### src/rtl/m68k_bus_pkg.sv
// m68k_bus_pkg: shared types for the 68030 bus initiator.
// SIZ codes, FSM states, port sizes, DSACK decode, size helpers.
package m68k_bus_pkg;

  localparam logic [1:0] SIZ_LONG = 2'b00;
  localparam logic [1:0] SIZ_BYTE = 2'b01;
  localparam logic [1:0] SIZ_WORD = 2'b10;
  localparam logic [1:0] SIZ_3B   = 2'b11;

  typedef enum logic [2:0] {
    S_IDLE,
    S_SETUP,
    S_STROBE,
    S_WAIT,
    S_TERM,
    S_RECOVER
  } state_e;

  typedef enum logic [1:0] {
    PNONE,
    P8,
    P16,
    P32
  } port_e;

  function automatic port_e dsack_decode(
    input logic ds1,
    input logic ds0
  );
    port_e p;
    unique case ({ds1, ds0})
      2'b00:   p = P32;
      2'b01:   p = P16;
      2'b10:   p = P8;
      default: p = PNONE;
    endcase
    return p;
  endfunction

  function automatic logic [2:0] siz_bytes(
    input logic [1:0] siz
  );
    logic [2:0] b;
    unique case (siz)
      SIZ_BYTE: b = 3'd1;
      SIZ_WORD: b = 3'd2;
      SIZ_3B:   b = 3'd3;
      default:  b = 3'd4;
    endcase
    return b;
  endfunction

  function automatic logic [31:0] siz_mask(
    input logic [1:0] siz
  );
    logic [31:0] m;
    unique case (siz)
      SIZ_BYTE: m = 32'h0000_00ff;
      SIZ_WORD: m = 32'h0000_ffff;
      SIZ_3B:   m = 32'h00ff_ffff;
      default:  m = 32'hffff_ffff;
    endcase
    return m;
  endfunction

endpackage

### src/rtl/m68k_bus_initiator_if.sv
// m68k_bus_initiator_if: request side + 68030 bus signals.
// master = initiator view, slave = requester/responder view.
interface m68k_bus_initiator_if #(
  parameter int ADDR_W = 28
);
  logic              REQ;
  logic              REQ_RnW;
  logic [1:0]        REQ_SIZ;
  logic [ADDR_W-1:0] REQ_ADDR;
  logic [31:0]       REQ_WDATA;
  logic              BUSY;
  logic              DONE;
  logic [31:0]       RDATA;
  logic              ERR;
  logic              nAS;
  logic              nDS;
  logic              RnW;
  logic              SIZ1;
  logic              SIZ0;
  logic [ADDR_W-1:0] ADDR;
  logic [31:0]       D_OUT;
  logic              D_OE;
  logic [31:0]       D_IN;
  logic              nDSACK1;
  logic              nDSACK0;
  logic              nBERR;

  modport master (
    input  REQ, REQ_RnW, REQ_SIZ,
    input  REQ_ADDR, REQ_WDATA,
    input  D_IN, nDSACK1, nDSACK0, nBERR,
    output BUSY, DONE, RDATA, ERR,
    output nAS, nDS, RnW, SIZ1, SIZ0,
    output ADDR, D_OUT, D_OE
  );

  modport slave (
    output REQ, REQ_RnW, REQ_SIZ,
    output REQ_ADDR, REQ_WDATA,
    output D_IN, nDSACK1, nDSACK0, nBERR,
    input  BUSY, DONE, RDATA, ERR,
    input  nAS, nDS, RnW, SIZ1, SIZ0,
    input  ADDR, D_OUT, D_OE
  );
endinterface

### src/rtl/m68k_lane_mux.sv
// m68k_lane_mux: byte count, write-lane replication, read extraction.
// In: a_i, rem_i, port_i, wdata_i, din_i. Out: lanes_o, n_o, rbytes_o.
module m68k_lane_mux
  import m68k_bus_pkg::*;
(
  input  logic [1:0]  a_i,
  input  logic [2:0]  rem_i,
  input  port_e       port_i,
  input  logic [31:0] wdata_i,
  input  logic [31:0] din_i,
  output logic [31:0] lanes_o,
  output logic [2:0]  n_o,
  output logic [31:0] rbytes_o
);

  logic [2:0]  w;
  logic [2:0]  off;
  logic [2:0]  avail;
  logic [31:0] rj;
  logic [1:0]  li;
  logic [1:0]  k;

  always_comb begin
    w   = 3'd1;
    off = 3'd0;
    unique case (port_i)
      P32: begin
        w   = 3'd4;
        off = {1'b0, a_i};
      end
      P16: begin
        w   = 3'd2;
        off = {2'b00, a_i[0]};
      end
      default: ;
    endcase
    avail = w - off;
    n_o   = (rem_i < avail) ? rem_i : avail;
  end

  // Port lanes start at the address offset within the port.
  always_comb begin
    rbytes_o = '0;
    li       = '0;
    for (int i = 0; i < 4; i++) begin
      li = off[1:0] + 2'(i);
      if (3'(i) < n_o)
        rbytes_o = {rbytes_o[23:0],
                    din_i[{~li, 3'b000} +: 8]};
    end
  end

  // Remaining bytes left-justified: byte k sits at rj lane k.
  always_comb begin
    rj      = wdata_i << {3'd4 - rem_i, 3'b000};
    lanes_o = '0;
    k       = '0;
    for (int l = 0; l < 4; l++) begin
      if (2'(l) >= a_i)
        k = 2'(l) - a_i;
      else
        k = a_i[0] ? 2'd0 : 2'(l % 2);
      lanes_o[{~2'(l), 3'b000} +: 8] =
        rj[{~k, 3'b000} +: 8];
    end
  end

endmodule

### src/rtl/m68k_bus_initiator.sv
// m68k_bus_initiator: 68030 bus master with dynamic bus sizing.
// Ports: CLK, nRST (sync low), bus (master). Option: BUS_TIMEOUT_EN.
module m68k_bus_initiator
  import m68k_bus_pkg::*;
#(
  parameter int ADDR_W         = 28,
  parameter int TIMEOUT_CYCLES = 255
) (
  input logic                  CLK,
  input logic                  nRST,
  m68k_bus_initiator_if.master bus
);

  state_e            state_q, state_d;
  logic              rnw_q, rnw_d;
  logic [1:0]        siz_q, siz_d;
  logic [ADDR_W-1:0] addr_q, addr_d;
  logic [31:0]       wdata_q, wdata_d;
  logic [2:0]        rem_q, rem_d;
  logic [31:0]       acc_q, acc_d;
  port_e             psz_q, psz_d;
  logic              berr_q, berr_d;
  logic              busy_q, busy_d;
  logic              done_q, done_d;
  logic              err_q, err_d;
  logic [31:0]       rdata_q, rdata_d;

  port_e       port_live;
  port_e       port_sel;
  logic [31:0] lanes;
  logic [2:0]  n;
  logic [31:0] rbytes;
  logic        tmo;
  logic        drive;

  assign port_live = dsack_decode(bus.nDSACK1,
                                  bus.nDSACK0);
  // Live decode while waiting; latched size in TERM.
  assign port_sel = (state_q == S_WAIT) ?
                    port_live : psz_q;

  m68k_lane_mux u_mux (
    .a_i      (addr_q[1:0]),
    .rem_i    (rem_q),
    .port_i   (port_sel),
    .wdata_i  (wdata_q),
    .din_i    (bus.D_IN),
    .lanes_o  (lanes),
    .n_o      (n),
    .rbytes_o (rbytes)
  );

`ifdef BUS_TIMEOUT_EN
  localparam int CW = $clog2(TIMEOUT_CYCLES + 1);
  logic [CW-1:0] cnt_q;
  always_ff @(posedge CLK) begin
    if (!nRST)
      cnt_q <= '0;
    else if (state_q == S_SETUP)
      cnt_q <= '0;
    else if (state_q == S_WAIT)
      cnt_q <= cnt_q + 1'b1;
  end
  assign tmo = (state_q == S_WAIT) &&
               (cnt_q == CW'(TIMEOUT_CYCLES - 1));
`else
  logic unused_tmo;
  assign unused_tmo = (TIMEOUT_CYCLES == 0);
  assign tmo        = 1'b0;
`endif

  always_ff @(posedge CLK) begin
    if (!nRST) begin
      state_q <= S_IDLE;
      rnw_q   <= 1'b1;
      siz_q   <= SIZ_LONG;
      addr_q  <= '0;
      wdata_q <= '0;
      rem_q   <= '0;
      acc_q   <= '0;
      psz_q   <= PNONE;
      berr_q  <= 1'b0;
      busy_q  <= 1'b0;
      done_q  <= 1'b0;
      err_q   <= 1'b0;
      rdata_q <= '0;
    end else begin
      state_q <= state_d;
      rnw_q   <= rnw_d;
      siz_q   <= siz_d;
      addr_q  <= addr_d;
      wdata_q <= wdata_d;
      rem_q   <= rem_d;
      acc_q   <= acc_d;
      psz_q   <= psz_d;
      berr_q  <= berr_d;
      busy_q  <= busy_d;
      done_q  <= done_d;
      err_q   <= err_d;
      rdata_q <= rdata_d;
    end
  end

  always_comb begin
    state_d = state_q;
    rnw_d   = rnw_q;
    siz_d   = siz_q;
    addr_d  = addr_q;
    wdata_d = wdata_q;
    rem_d   = rem_q;
    acc_d   = acc_q;
    psz_d   = psz_q;
    berr_d  = berr_q;
    busy_d  = busy_q;
    done_d  = 1'b0;
    err_d   = err_q;
    rdata_d = rdata_q;
    unique case (state_q)
      S_IDLE: begin
        if (bus.REQ) begin
          state_d = S_SETUP;
          rnw_d   = bus.REQ_RnW;
          siz_d   = bus.REQ_SIZ;
          addr_d  = bus.REQ_ADDR;
          wdata_d = bus.REQ_WDATA;
          rem_d   = siz_bytes(bus.REQ_SIZ);
          acc_d   = '0;
          berr_d  = 1'b0;
          err_d   = 1'b0;
          busy_d  = 1'b1;
        end
      end
      S_SETUP:  state_d = S_STROBE;
      S_STROBE: state_d = S_WAIT;
      S_WAIT: begin
        // Bus error beats a simultaneous DSACK.
        if (!bus.nBERR ||
            (tmo && port_live == PNONE)) begin
          berr_d  = 1'b1;
          state_d = S_TERM;
        end else if (port_live != PNONE) begin
          psz_d   = port_live;
          state_d = S_TERM;
          if (rnw_q)
            acc_d = (acc_q << {n, 3'b000}) | rbytes;
        end
      end
      S_TERM: begin
        state_d = S_RECOVER;
        if (!berr_q) begin
          addr_d = addr_q + ADDR_W'(n);
          rem_d  = rem_q - n;
        end
      end
      S_RECOVER: begin
        if (bus.nDSACK1 && bus.nDSACK0) begin
          if (!berr_q && rem_q != 3'd0) begin
            state_d = S_SETUP;
          end else begin
            state_d = S_IDLE;
            done_d  = 1'b1;
            busy_d  = 1'b0;
            err_d   = berr_q;
            rdata_d = berr_q ? 32'h0 :
                      (acc_q & siz_mask(siz_q));
          end
        end
      end
      default: state_d = S_IDLE;
    endcase
  end

  assign drive = !rnw_q &&
                 (state_q inside {S_SETUP, S_STROBE,
                                  S_WAIT, S_TERM});

  assign bus.nAS   = !(state_q inside {S_STROBE, S_WAIT});
  assign bus.nDS   = !(state_q inside {S_STROBE, S_WAIT});
  assign bus.RnW   = rnw_q;
  assign bus.SIZ1  = rem_q[1];
  assign bus.SIZ0  = rem_q[0];
  assign bus.ADDR  = addr_q;
  assign bus.D_OE  = drive;
  assign bus.D_OUT = drive ? lanes : 32'h0;
  assign bus.BUSY  = busy_q;
  assign bus.DONE  = done_q;
  assign bus.ERR   = err_q;
  assign bus.RDATA = rdata_q;

endmodule

### src/flat_wrapper.sv
// flat-port wrapper written by rule: the top's interface ports become plain ports
module m68k_bus_initiator_flat import m68k_bus_pkg::*;
#(
  parameter int ADDR_W         = 28,
  parameter int TIMEOUT_CYCLES = 255
)
  (CLK, nRST, bus_REQ, bus_REQ_RnW, bus_REQ_SIZ, bus_REQ_ADDR, bus_REQ_WDATA, bus_D_IN, bus_nDSACK1, bus_nDSACK0, bus_nBERR, bus_BUSY, bus_DONE, bus_RDATA, bus_ERR, bus_nAS, bus_nDS, bus_RnW, bus_SIZ1, bus_SIZ0, bus_ADDR, bus_D_OUT, bus_D_OE);
  m68k_bus_initiator_if #(.ADDR_W(ADDR_W)) bus_i ();
  input logic CLK;
  input logic nRST;
  input wire logic [$bits(bus_i.REQ)-1:0] bus_REQ;
  input wire logic [$bits(bus_i.REQ_RnW)-1:0] bus_REQ_RnW;
  input wire logic [$bits(bus_i.REQ_SIZ)-1:0] bus_REQ_SIZ;
  input wire logic [$bits(bus_i.REQ_ADDR)-1:0] bus_REQ_ADDR;
  input wire logic [$bits(bus_i.REQ_WDATA)-1:0] bus_REQ_WDATA;
  input wire logic [$bits(bus_i.D_IN)-1:0] bus_D_IN;
  input wire logic [$bits(bus_i.nDSACK1)-1:0] bus_nDSACK1;
  input wire logic [$bits(bus_i.nDSACK0)-1:0] bus_nDSACK0;
  input wire logic [$bits(bus_i.nBERR)-1:0] bus_nBERR;
  output wire logic [$bits(bus_i.BUSY)-1:0] bus_BUSY;
  output wire logic [$bits(bus_i.DONE)-1:0] bus_DONE;
  output wire logic [$bits(bus_i.RDATA)-1:0] bus_RDATA;
  output wire logic [$bits(bus_i.ERR)-1:0] bus_ERR;
  output wire logic [$bits(bus_i.nAS)-1:0] bus_nAS;
  output wire logic [$bits(bus_i.nDS)-1:0] bus_nDS;
  output wire logic [$bits(bus_i.RnW)-1:0] bus_RnW;
  output wire logic [$bits(bus_i.SIZ1)-1:0] bus_SIZ1;
  output wire logic [$bits(bus_i.SIZ0)-1:0] bus_SIZ0;
  output wire logic [$bits(bus_i.ADDR)-1:0] bus_ADDR;
  output wire logic [$bits(bus_i.D_OUT)-1:0] bus_D_OUT;
  output wire logic [$bits(bus_i.D_OE)-1:0] bus_D_OE;
  assign bus_i.REQ = bus_REQ;
  assign bus_i.REQ_RnW = bus_REQ_RnW;
  assign bus_i.REQ_SIZ = bus_REQ_SIZ;
  assign bus_i.REQ_ADDR = bus_REQ_ADDR;
  assign bus_i.REQ_WDATA = bus_REQ_WDATA;
  assign bus_i.D_IN = bus_D_IN;
  assign bus_i.nDSACK1 = bus_nDSACK1;
  assign bus_i.nDSACK0 = bus_nDSACK0;
  assign bus_i.nBERR = bus_nBERR;
  assign bus_BUSY = bus_i.BUSY;
  assign bus_DONE = bus_i.DONE;
  assign bus_RDATA = bus_i.RDATA;
  assign bus_ERR = bus_i.ERR;
  assign bus_nAS = bus_i.nAS;
  assign bus_nDS = bus_i.nDS;
  assign bus_RnW = bus_i.RnW;
  assign bus_SIZ1 = bus_i.SIZ1;
  assign bus_SIZ0 = bus_i.SIZ0;
  assign bus_ADDR = bus_i.ADDR;
  assign bus_D_OUT = bus_i.D_OUT;
  assign bus_D_OE = bus_i.D_OE;
  m68k_bus_initiator #(.ADDR_W(ADDR_W), .TIMEOUT_CYCLES(TIMEOUT_CYCLES)) u_core (.CLK(CLK), .nRST(nRST), .bus(bus_i));
endmodule
### config.mk
export PLATFORM = asap7
export DESIGN_NAME = m68k_bus_initiator_flat
export DESIGN_NICKNAME = d
export VERILOG_FILES = /design/src/rtl/m68k_bus_pkg.sv /design/src/rtl/m68k_bus_initiator_if.sv /design/src/rtl/m68k_lane_mux.sv /design/src/rtl/m68k_bus_initiator.sv /design/src/flat_wrapper.sv
export SDC_FILE = /design/constraint.sdc
export NUM_CORES = 1
export LEC_CHECK = 0
export ABC_CLOCK_PERIOD_IN_PS = 850
export BUFFER_PORTS_ARGS = -buffer_cell BUFx2_ASAP7_75t_R
export CAP_MARGIN = 10
export CORE_ASPECT_RATIO = 1.5
export CORE_MARGIN = 1
export CORE_UTILIZATION = 62
export CORNER = TC
export DETAILED_ROUTE_END_ITERATION = 8
export PLACE_DENSITY = 0.88
export SYNTH_ARGS = -nofsm -noshare
export SYNTH_HDL_FRONTEND = slang
export SYNTH_SLANG_ARGS = --single-unit
### constraint.sdc
# times in ps, capacitances in fF
create_clock -name CLK -period 850 [get_ports CLK]
set_input_delay 85 -clock CLK [delete_from_list [all_inputs] [get_ports CLK]]
set_output_delay 85 -clock CLK [all_outputs]
set_load 10 [all_outputs]
==> summary.txt, run 1 <==
Global route
  – Global routing's busiest layer: M3
  – Vias in the first global route: about 12000
  – Global-route wire length before repair: 5720 um
  – Gr usage total: 14.5%
  – GR Layer Usage M4: around 3.9%
  – M2 global-route usage: 27.1%
  – M3 Track Usage GR: 32.9%
  – GR Overflow Total: 0
  – Largest net degree at the start of global routing: 101

Drt
  – WL per Instance: 2.47 um
  – ANT nets after route: 0
  – WL final: 3750 um
  – Detailed-route via count: 12800
  – TritonRoute pass-1 iters: 4
  – Drt drc: 0
  – DRT iter0 DRCs: 377
  – Post-DR vias/cell: approximately 8.5

Pwr
  – Pwr dens: 4620 mW/mm2
  – Maximum VDD drop: around 1.7 mV
  – Leakage: 154 nW

Setup path
  – Crit path buffers/inverters: 2
  – Crit. End Element: output port
  – CP required: 765 ps
  – Slowest stage delay, CP: 113 ps
  – Worst path slowest cell: DFFHQNx1
  – Crit path max fanout: 18
  – Crit path kind: reg -> out
  – WP data arrival: just over 600 ps
  – Worst path top cell family by delay: simple AND/OR/NAND/NOR gates
  – CP Launch Type: flip-flop
  – Crit-path cells: INVx1, NAND2x1, OAI22x1, AOI22x1, AND2x2, AO21x1, OA222x2, NOR2x1, BUFx2

Timing
  – WHS: 21.0 ps
  – Final setup fails: 0
  – Least-Margin Pin Slew: between 300 and 400 ps
  – Setup TNS: 0 ps
  – Unrepaired setup endpoints after global routing: no
  – FMAX: 1.42 GHz
  – Max-slew headroom: -0.316%
  – Final min period: 704 ps
  – Final period util: 82.8%
  – Final hold vios: 0
  – Slew Viols, Final: 14
  – Clock skew: 6.77 ps

Yosys
  – Synth cell types: 46
  – Synthesized area: 147 um2
  – Syn Nets: 1347
  – Post-synthesis area per instance: between 0.1 and 0.15 um2
  – Post-synth ARST share: 0%
  – Post-synthesis sequential area ratio: 27.6%
  – Synthesis-stage register bit count: 139
  – Yosys warns: 1
  – Most used flip-flop cell after synthesis: DFFHQNx1
  – Synthesized instance count: 1245

Layout
  – Commonest non-fill, non-tap cell in the layout: BUFx2
  – N_diodes: 0
  – Final nets: 1465
  – Share of post-route cells with drive strength above 1: 43.6%
  – Commonest cells after routing, fill and taps aside: 201 x BUFx2, 139 x DFFHQNx1, 133 x INVx1
  – Area growth syn-to-layout: 12.0%

Job
  – # Max-Cap Violations: 0

Place
  – Placer Congestion: roughly 0.64
  – Post-DP HPWL: 2730 um
  – IO buf count: ~200

Worst hold path
  – Hold Path Class: in -> reg

CTS
  – Hold buffers post-CTS: 0
  – Postcts setup bufs: 0
  – Bufs on Longest Clock Path: 2
  – Clock Pin Slew Worst Setup and Hold Paths: 16 ps
  – Worst skew pair latency: 88 ps
  – Root Buffer: BUFx4
  – H-Tree Depth: 4
  – CTS Buf Count: 17
  – TritonCTS Sinks: 139
  – Post-cts resize count: 0
  – CTS tree: built

Floorplanning
  – I/O pin count: ~200
  – Die W: 14.6 um
  – Initial Utilization: 62.8%
  – Die area: 303 um2
  – Core Area: 233 um2
  – Row cnt: 69
  – Die height: 20.8 um

Status
  – Failing checks: max-slew violations
  – Status: finished, violations left
cells in the mapped netlist (4+ instances only):
| master | n | area, um2 |
|---|---|---|
| AND2x2 | 97 | 8.49 |
| AND3x1 | 42 | 3.67 |
| AND4x1 | 12 | 1.22 |
| AO21x1 | 125 | 10.9 |
| AO221x1 | 25 | 3.65 |
| AO222x2 | 8 | 1.40 |
| AO22x1 | 6 | 0.787 |
| AO32x1 | 25 | 2.92 |
| AOI21x1 | 22 | 2.57 |
| AOI221x1 | 5 | 1.02 |
| BUFx2 | 103 | 7.51 |
| DFFHQNx1 | 139 | 40.5 |
| INVx1 | 133 | 5.82 |
| NAND2x1 | 69 | 6.04 |
| NOR2x1 | 29 | 2.54 |
| NOR3x1 | 4 | 0.642 |
| OA211x2 | 101 | 11.8 |
| OA21x2 | 82 | 8.37 |
| OA22x2 | 19 | 2.77 |
| OA31x2 | 4 | 0.875 |
| OAI21x1 | 17 | 1.98 |
| OAI22x1 | 47 | 6.85 |
| OR2x2 | 25 | 2.19 |
| OR3x1 | 49 | 4.29 |
| OR4x1 | 13 | 1.33 |
| OR5x1 | 6 | 0.700 |
flip-flops by register name, summed over array words and instances, names as in the netlist:
name	flops
u_core.acc_q	32
u_core.rem_q	3
u_core.bus.ERR	1
u_core.bus.RnW	1
u_core.psz_q	2
u_core.berr_q	1
u_core.state_q	3
u_core.bus.ADDR	28
u_core.siz_q	2
u_core.bus.DONE	1
u_core.bus.BUSY	1
u_core.bus.RDATA	32
u_core.wdata_q	32
per-stage QoR:
step                power (W)  instances  setup slack, ps  util, %  area [um2]
floorplan            0.000510       1245              377        -         147
global placement     0.000544       1482              261     67.6         158
detailed placement   0.000547       1482              253     67.6         158
CTS                  0.000753       1514              159     70.4         164
global route         0.000773       1514              130     70.4         164
finish               0.000758       1514              146     70.4         164
layer usage:
| metal | up-vias | routed length, um |
|---|---|---|
| M1 | 4752 | - |
| M2 | 6659 | 1040 |
| M3 | 1174 | 2050 |
| M4 | 232 | 424 |
| M5 | 0 | 235 |
| M6 | 0 | 0 |
| M7 | - | 0 |
path summary, 6_finish.rpt:
check,cells past startpoint,from,end,slack [ps]
hold reg to reg,1,u_core.acc_q[25],u_core.bus.RDATA[25],49
hold / removal,2,nRST,u_core.bus.DONE,21
setup / recovery,9,u_core.rem_q[1],bus_D_OUT[7],146
setup reg to reg,10,u_core.bus.ADDR[1],u_core.bus.ADDR[25],240
where the power goes:
group	switching, W	internal [W]	total, W
clock	0.0000954	0.000116	0.000212
combinational	0.000165	0.000127	0.000292
sequential	0.0000288	0.000226	0.000255
total	0.000289	0.000469	0.000758
cell type report:
class | count | area, um2
clock buffer | 19 | 4.24
multi-input combinational | 862 | 91.9
fill | 1251 | 69.2
tap | 138 | 4.02
timing repair buffer | 208 | 15.3
inverter | 135 | 5.98
clock inverter | 13 | 2.26
sequential | 139 | 40.5
kinds of logic (layout without fill, tap and decap cells):
| kind of cell | Yosys count | count (layout) | synth area share (%) |
|---|---|---|---|
| AO/OA/AOI/OAI | 499 | 499 | 39.7 |
| AND/OR/NAND/NOR | 356 | 356 | 22.3 |
| buffers and inverters | 244 | 375 | 9.67 |
| flip-flops | 139 | 139 | 27.6 |
| adder cells (fa/ha/maj) | 4 | 4 | 0.408 |
| XOR/XNOR | 3 | 3 | 0.328 |
(Power assumes the default switching activity.)
==> run 2: changes to the inputs <==
- ABC_AREA: default -> 1
- ABC_CLOCK_PERIOD_IN_PS: 850 -> 623
- CORE_UTILIZATION: 62 -> 53
- PLACE_DENSITY: 0.88 -> 0.8
- clock period: 850 -> 623 ps (I/O delays scaled with it)
==> run 2 against run 1 <==
The run now ends clean. Power rose by 27%. Highest routed layer is now M7. First-iteration DRC count shrank 39%. Worst setup slack lost 110 ps. Critical endpoint is now bus_D_OUT[1].
==> summary.txt, run 2 <==
Status
  – Status: complete, no violations

Setup path
  – Worst-case reg-to-reg path depth: 15
  – Worst path slowest cell: DFFHQNx1
  – WP data arrival: around 530 ps
  – CP required: 561 ps
  – Crit path max fanout: 13
  – Crit path buffers/inverters: 2
  – Worst path depth: 9
  – Slowest stage delay, CP: 92 ps
  – Crit-path cells: NOR2x1, INVx1, NAND2x2, NOR2x1, AO221x1, AO21x1, OA211x2, AO22x1, BUFx2
  – Crit-path most repeated cell: NOR2x1
  – Crit path kind: reg -> out
  – CP Launch Type: flip-flop
  – Crit. End Element: output port
  – Worst path top cell family by delay: compound AO/OA/AOI/OAI gates

Yosys
  – Synthesized area: around 160 um2
  – Syn Nets: between 1500 and 2000
  – Synthesized instance count: 1424
  – Largest area contributor in the netlist: DFFHQNx1
  – Top-area cell type share of the netlist area: 25.4%
  – Post-synthesis sequential area ratio: 25.4%
  – Synth cell types: 38
  – Count leader, synth: NAND2x1
  – Post-synth ARST share: 0%
  – Post-synthesis area per instance: 0.112 um2
  – Post-synth top cells: 186 x NAND2x1, 158 x INVx1, 139 x DFFHQNx1, 134 x AO21x1, 116 x AOI21x1
  – Yosys warns: 1
  – Synth area leaders: DFFHQNx1 25%, NAND2x1 10%, AOI21x1 8.5%, AO21x1 7.3%, OAI21x1 6.1%
  – Synthesis-stage register bit count: 139
  – Most used flip-flop cell after synthesis: DFFHQNx1

Timing
  – FMAX: roughly 1.7 GHz
  – Final period util: 94.6%
  – Final min period: 589 ps
  – Slew Viols, Final: 0
  – Unrepaired setup endpoints after global routing: no
  – Setup TNS: 0 ps
  – Least-Margin Pin Slew: 256 ps
  – Clock skew: 5.57 ps
  – Final setup fails: 0
  – Max-slew headroom: 20.1%
  – Final hold vios: 0

Drt
  – ANT nets after route: 0
  – DRT iter0 DRCs: 230
  – WL final: between 3000 and 4000 um
  – WL per Instance: roughly 2.2 um
  – Detailed-route via count: about 13000
  – TritonRoute pass-1 iters: 4
  – Drt drc: 0
  – Post-DR vias/cell: 7.34

Global route
  – Vias in the first global route: 12200
  – Global-route wire length before repair: 6040 um
  – Largest net degree at the start of global routing: between 60 and 70
  – GR Overflow Total: 0
  – Gr usage total: 12.3%

Floorplanning
  – Die W: 16.2 um
  – Initial Utilization: 53.7%
  – Row cnt: 78
  – Core Area: 297 um2
  – I/O pin count: 202
  – Die area: 376 um2
  – Die height: 23.2 um

Job
  – # Max-Cap Violations: 0

Layout
  – Final nets: 1685
  – Commonest cells after routing, fill and taps aside: 223 x BUFx2, 184 x NAND2x1, 155 x INVx1
  – Area growth syn-to-layout: 13.0%
  – Commonest non-fill, non-tap cell in the layout: BUFx2
  – Share of post-route cells with drive strength above 1: 30.6%
  – N_diodes: 0

CTS
  – Clock Pin Slew Worst Setup and Hold Paths: about 17 ps
  – Root Buffer: BUFx4
  – Worst skew pair latency: 87 ps
  – CTS tree: built
  – H-Tree Depth: 4
  – Postcts setup bufs: 0
  – TritonCTS Sinks: 139
  – CTS Buf Count: 17
  – Bufs on Longest Clock Path: 2

Pwr
  – Leakage: 165 nW
  – Clock share of power: roughly 31%
  – NetSw: 0.000358 W
  – Sequential share of power: 32.6%
  – Maximum VDD drop: 2.14 mV
  – Comb power frac: 36.9%
  – Cell Int Power: 0.000606 W
  – Sw frac: 37.1%
  – Pwr dens: 5350 mW/mm2
  – Total power: 0.000965 W

Place
  – Post-DP HPWL: 3030 um
  – Placer Congestion: 0.610
  – IO buf count: roughly 200

Worst hold path
  – Hold Path Class: in -> reg
  – WHS Path Cells: 2
## run 2: changes by cell type in the layout (fill, tap and decap cells not counted), sizes merged, moves of 27 or more
cell   change
INV       +27
OA211     -73
NOR2      +62
AOI21     +94
OAI21     +67
NAND2    +120
BUF       +42
AND2      -45
## run 2: power by group through the flow
stage | logic, W | registers, W | clock network [W]
after floorplan | 0.000310 | 0.000318 | 0
after global placement | 0.000347 | 0.000322 | 0
after detailed placement | 0.000350 | 0.000323 | 0
after CTS | 0.000353 | 0.000314 | 0.000296
after global routing | 0.000369 | 0.000315 | 0.000305
final | 0.000356 | 0.000314 | 0.000295
## run 2: repair_timing
action | 4_1_cts | 5_1_grt
hold buffers | 15 | 5
hold endpoints to repair | 15 | 5
resized for setup | 0 | 2
setup endpoints to repair | 0 | 14
## run 2: cell type report
cell class / count / area, um2
clock inverter: 6 / 0.481
inverter: 165 / 7.41
timing repair buffer: 243 / 18.2
clock buffer: 26 / 5.38
multi-input combinational: 1017 / 104
sequential: 139 / 40.5
fill: 1668 / 117
tap: 156 / 4.55
## run 2: worst register-to-register path: stages (launching register included)
cell	delay (ps)
DFFHQNx1	88
NOR2x2	36
NAND3x1	33
AOI21x1	35
NAND3x1	45
INVx1	19
OAI21x1	20
NOR2x1	24
AND2x2	31
NOR2x2	45
INVx1	84
NAND2x1	37
AOI22x1	17
NAND2x1	21
OAI21x1	13
AOI21x1	17
## run 2: cells by family (layout without fill, tap and decap cells)
logic type / after synthesis / count (layout) / synth area share (%)
flip-flops: 139 / 139 / 25.4
XOR/XNOR: 14 / 14 / 1.41
buffers and inverters: 268 / 440 / 9.59
adder cells (fa/ha/maj): 1 / 1 / 0.128
AND/OR/NAND/NOR: 476 / 476 / 27.1
AO/OA/AOI/OAI: 526 / 526 / 36.3
## run 2: worst paths after layout
check,startpoint,to,slack [ps]
hold reg to reg,u_core.bus.RDATA[0],u_core.bus.RDATA[0],51
setup / recovery,u_core.rem_q[1],bus_D_OUT[1],34
setup reg to reg,u_core.state_q[0],u_core.acc_q[17],39
hold / removal,bus_REQ_WDATA[7],u_core.wdata_q[7],7
## run 2: per-stage QoR
stage                     utilization (%)  hold slack (ps)  cells  cell area [um2]  setup slack [ps]
after floorplan                         -             50.2   1424              159               115
after global placement               58.2             51.3   1700              173              70.2
after detailed placement             58.2             51.9   1700              173              57.6
after CTS                            60.6             3.56   1747              180              9.47
after global routing                 60.7            0.102   1752              180              8.91
final                                60.7             6.59   1752              180              33.9
## run 2: per-layer routing
metal  wire, um  track usage [%]
M2         1220             23.5
M3         2080             27.9
M4          342             3.55
M5          190             4.39
M6            1                0
M7           15            0.420
==> run 3: changes to the inputs <==
--- a/config.mk
+++ b/config.mk
@@ -13,6 +13,6 @@
 export CORE_MARGIN = 1
-export CORE_UTILIZATION = 53
+export CORE_UTILIZATION = 50
 export CORNER = TC
 export DETAILED_ROUTE_END_ITERATION = 8
-export PLACE_DENSITY = 0.8
+export PLACE_DENSITY = 0.76
 export SYNTH_ARGS = -nofsm -noshare
==> constraint.sdc (replaced) <==
# times in ps, capacitances in fF
create_clock -name CLK -period 623 [get_ports CLK]
set_input_delay 31.15 -clock CLK [delete_from_list [all_inputs] [get_ports CLK]]
set_output_delay 31.15 -clock CLK [all_outputs]
set_load 10 [all_outputs]
==> run 3 against run 2 <==
Worst setup slack lost 9.4 ps. First-iteration DRC count grew 20%. Utilization shrank 0.77 points. Non-clock buffer count grew 78. Sequential power is essentially flat. Combinational power grew 2%. Final cell count grew 4.6%. Clock skew grew 1.6 ps. Sequential cell count is the same. Via count grew 3.8%. Power grew 10%. Critical path depth grew 6.
==> summary.txt, run 3 (synthesis gave the netlist of run 2 again) <==
Pwr
  – Sequential share of power: 29.6%
  – Sw frac: 35.8%
  – NetSw: 0.000381 W
  – Clock share of power: between 30% and 40%
  – Maximum VDD drop: about 2.8 mV
  – Pwr dens: 5650 mW/mm2
  – Cell Int Power: 0.000682 W
  – Leakage: approximately 170 nW
  – Comb power frac: approximately 34%

Timing
  – Final setup fails: 0
  – Max-slew headroom: 19.3%
  – Final hold vios: 0
  – Least-Margin Pin Slew: roughly 260 ps
  – Slew Viols, Final: 0
  – Final min period: 599 ps
  – Final period util: 96.1%
  – Setup TNS: 0 ps
  – Unrepaired setup endpoints after global routing: no
  – Clock skew: slightly above 7 ps
  – WHS: approximately 2.8 ps
  – FMAX: 1.67 GHz

Layout
  – Commonest cells after routing, fill and taps aside: 299 x BUFx2, 186 x NAND2x1, 155 x INVx1
  – Area growth syn-to-layout: 18.0%
  – Share of post-route cells with drive strength above 1: 33.7%
  – Commonest non-fill, non-tap cell in the layout: BUFx2
  – N_diodes: 0
  – Final nets: between 1500 and 2000

Floorplanning
  – Die height: 23.9 um
  – I/O pin count: 202
  – Initial Utilization: ~50%
  – Die W: 16.6 um
  – Row cnt: 80
  – Die area: 396 um2
  – Core Area: between 300 and 400 um2

Worst hold path
  – WHS Path Cells: 3
  – HP Start: bus_REQ_WDATA[14]
  – Hold Path Class: in -> reg
  – Hold EP: u_core.wdata_q[14]

Global route
  – GR Overflow Total: 0
  – Global-route wire length before repair: about 6300 um
  – Gr usage total: between 10% and 20%
  – Largest net degree at the start of global routing: 59
  – Vias in the first global route: 12600

Drt
  – WL per Instance: ~2.2 um
  – WL final: 4010 um
  – Drt drc: 0
  – Post-DR vias/cell: 7.29
  – Detailed-route via count: about 13000
  – TritonRoute pass-1 iters: 4
  – DRT iter0 DRCs: between 200 and 300
  – ANT nets after route: 0

CTS
  – H-Tree Depth: 4
  – Post-cts resize count: 0
  – Postcts setup bufs: 0
  – Worst skew pair latency: 80 ps
  – CTS tree: built
  – Clock Pin Slew Worst Setup and Hold Paths: 13 ps
  – Root Buffer: BUFx8
  – TritonCTS Sinks: 139
  – CTS Buf Count: 17
  – Bufs on Longest Clock Path: 2

Setup path
  – Worst r2r dst: u_core.acc_q[17]
  – Reg-to-reg startpoint: u_core.state_q[0]
  – Worst-case reg-to-reg path depth: 15
  – Crit path kind: reg -> reg
  – Crit path max fanout: 25
  – CP required: 679 ps
  – CP Launch Type: flip-flop
  – WP data arrival: between 600 and 700 ps
  – Reg-to-reg slack, setup: around 24 ps
  – Crit. End Element: flip-flop

Job
  – # Max-Cap Violations: 0

Place
  – IO buf count: 201
  – Placer Congestion: 0.604
  – Post-DP HPWL: between 3000 and 4000 um

Status
  – Status: complete, no violations
run 3: worst max path at each step:
stage	startpoint	endpoint	slack, ps	cells past startpoint
global placement	u_core.state_q[0]	u_core.acc_q[17]	60	15
finish	u_core.state_q[0]	u_core.acc_q[17]	24	15
detailed placement	u_core.state_q[0]	u_core.acc_q[16]	45	15
global route	u_core.state_q[0]	u_core.acc_q[17]	4	15
floorplan	u_core.state_q[1]	u_core.bus.ADDR[18]	115	19
CTS	u_core.state_q[0]	u_core.acc_q[16]	32	15
run 3: final cells by class:
class / instances / area (um2)
Fill cell: 1709 / 126
Sequential cell: 139 / 40.5
Inverter: 165 / 7.41
Clock inverter: 8 / 1.01
Clock buffer: 23 / 7.10
Timing Repair Buffer: 321 / 23.8
Multi-Input combinational cell: 1017 / 104
Tap cell: 160 / 4.67
run 3: power by group through the flow:
stage	clock network, W	logic, W	registers (W)
2_1_floorplan	0	0.000310	0.000318
3_3_place_gp	0	0.000346	0.000322
3_5_place_dp	0	0.000349	0.000322
4_1_cts	0.000387	0.000361	0.000315
5_1_grt	0.000396	0.000377	0.000316
6_report	0.000386	0.000363	0.000315
run 3: critical path, stage by stage, from the launching register on:
cell and delay [ps]:
DFFHQNx1 88, NOR2x2 36, NAND3x1 33, AOI21x1 36, NAND3x1 43, INVx1 19
OAI21x1 19, NOR2x1 22, AND2x2 30, NOR2x2 52, INVx1 85, NAND2x1 35
AOI22x1 17, NAND2x1 21, OAI21x1 13, AOI21x1 17
run 3: timing repair:
action | CTS | global route
endpoints found under the setup margin | 0 | 0
hold endpoints to repair | 63 | 0
hold buffers | 97 | 0
run 3: routing by layer:
metal | GRT usage [%] | wire length (um) | vias to the layer above
M1 | - | - | 5281
M2 | 23.2 | 1300 | 7172
M3 | 28.6 | 2230 | 744
M4 | 2.99 | 306 | 160
M5 | 3.75 | 170 | 0
M6 | 0 | 0 | 0
M7 | 0 | 0 | -
run 3: metrics by stage:
stage,power [W],instance area [um2],instances,utilization (%),setup slack (ps)
4_1_cts,0.00106,188,1833,60.0,32.5
6_report,0.00106,188,1833,60.0,24.5
3_3_place_gp,0.000668,173,1705,55.1,59.6
2_1_floorplan,0.000627,159,1424,-,115
3_5_place_dp,0.000672,173,1705,55.1,45.0
5_1_grt,0.00109,188,1833,60.0,3.68
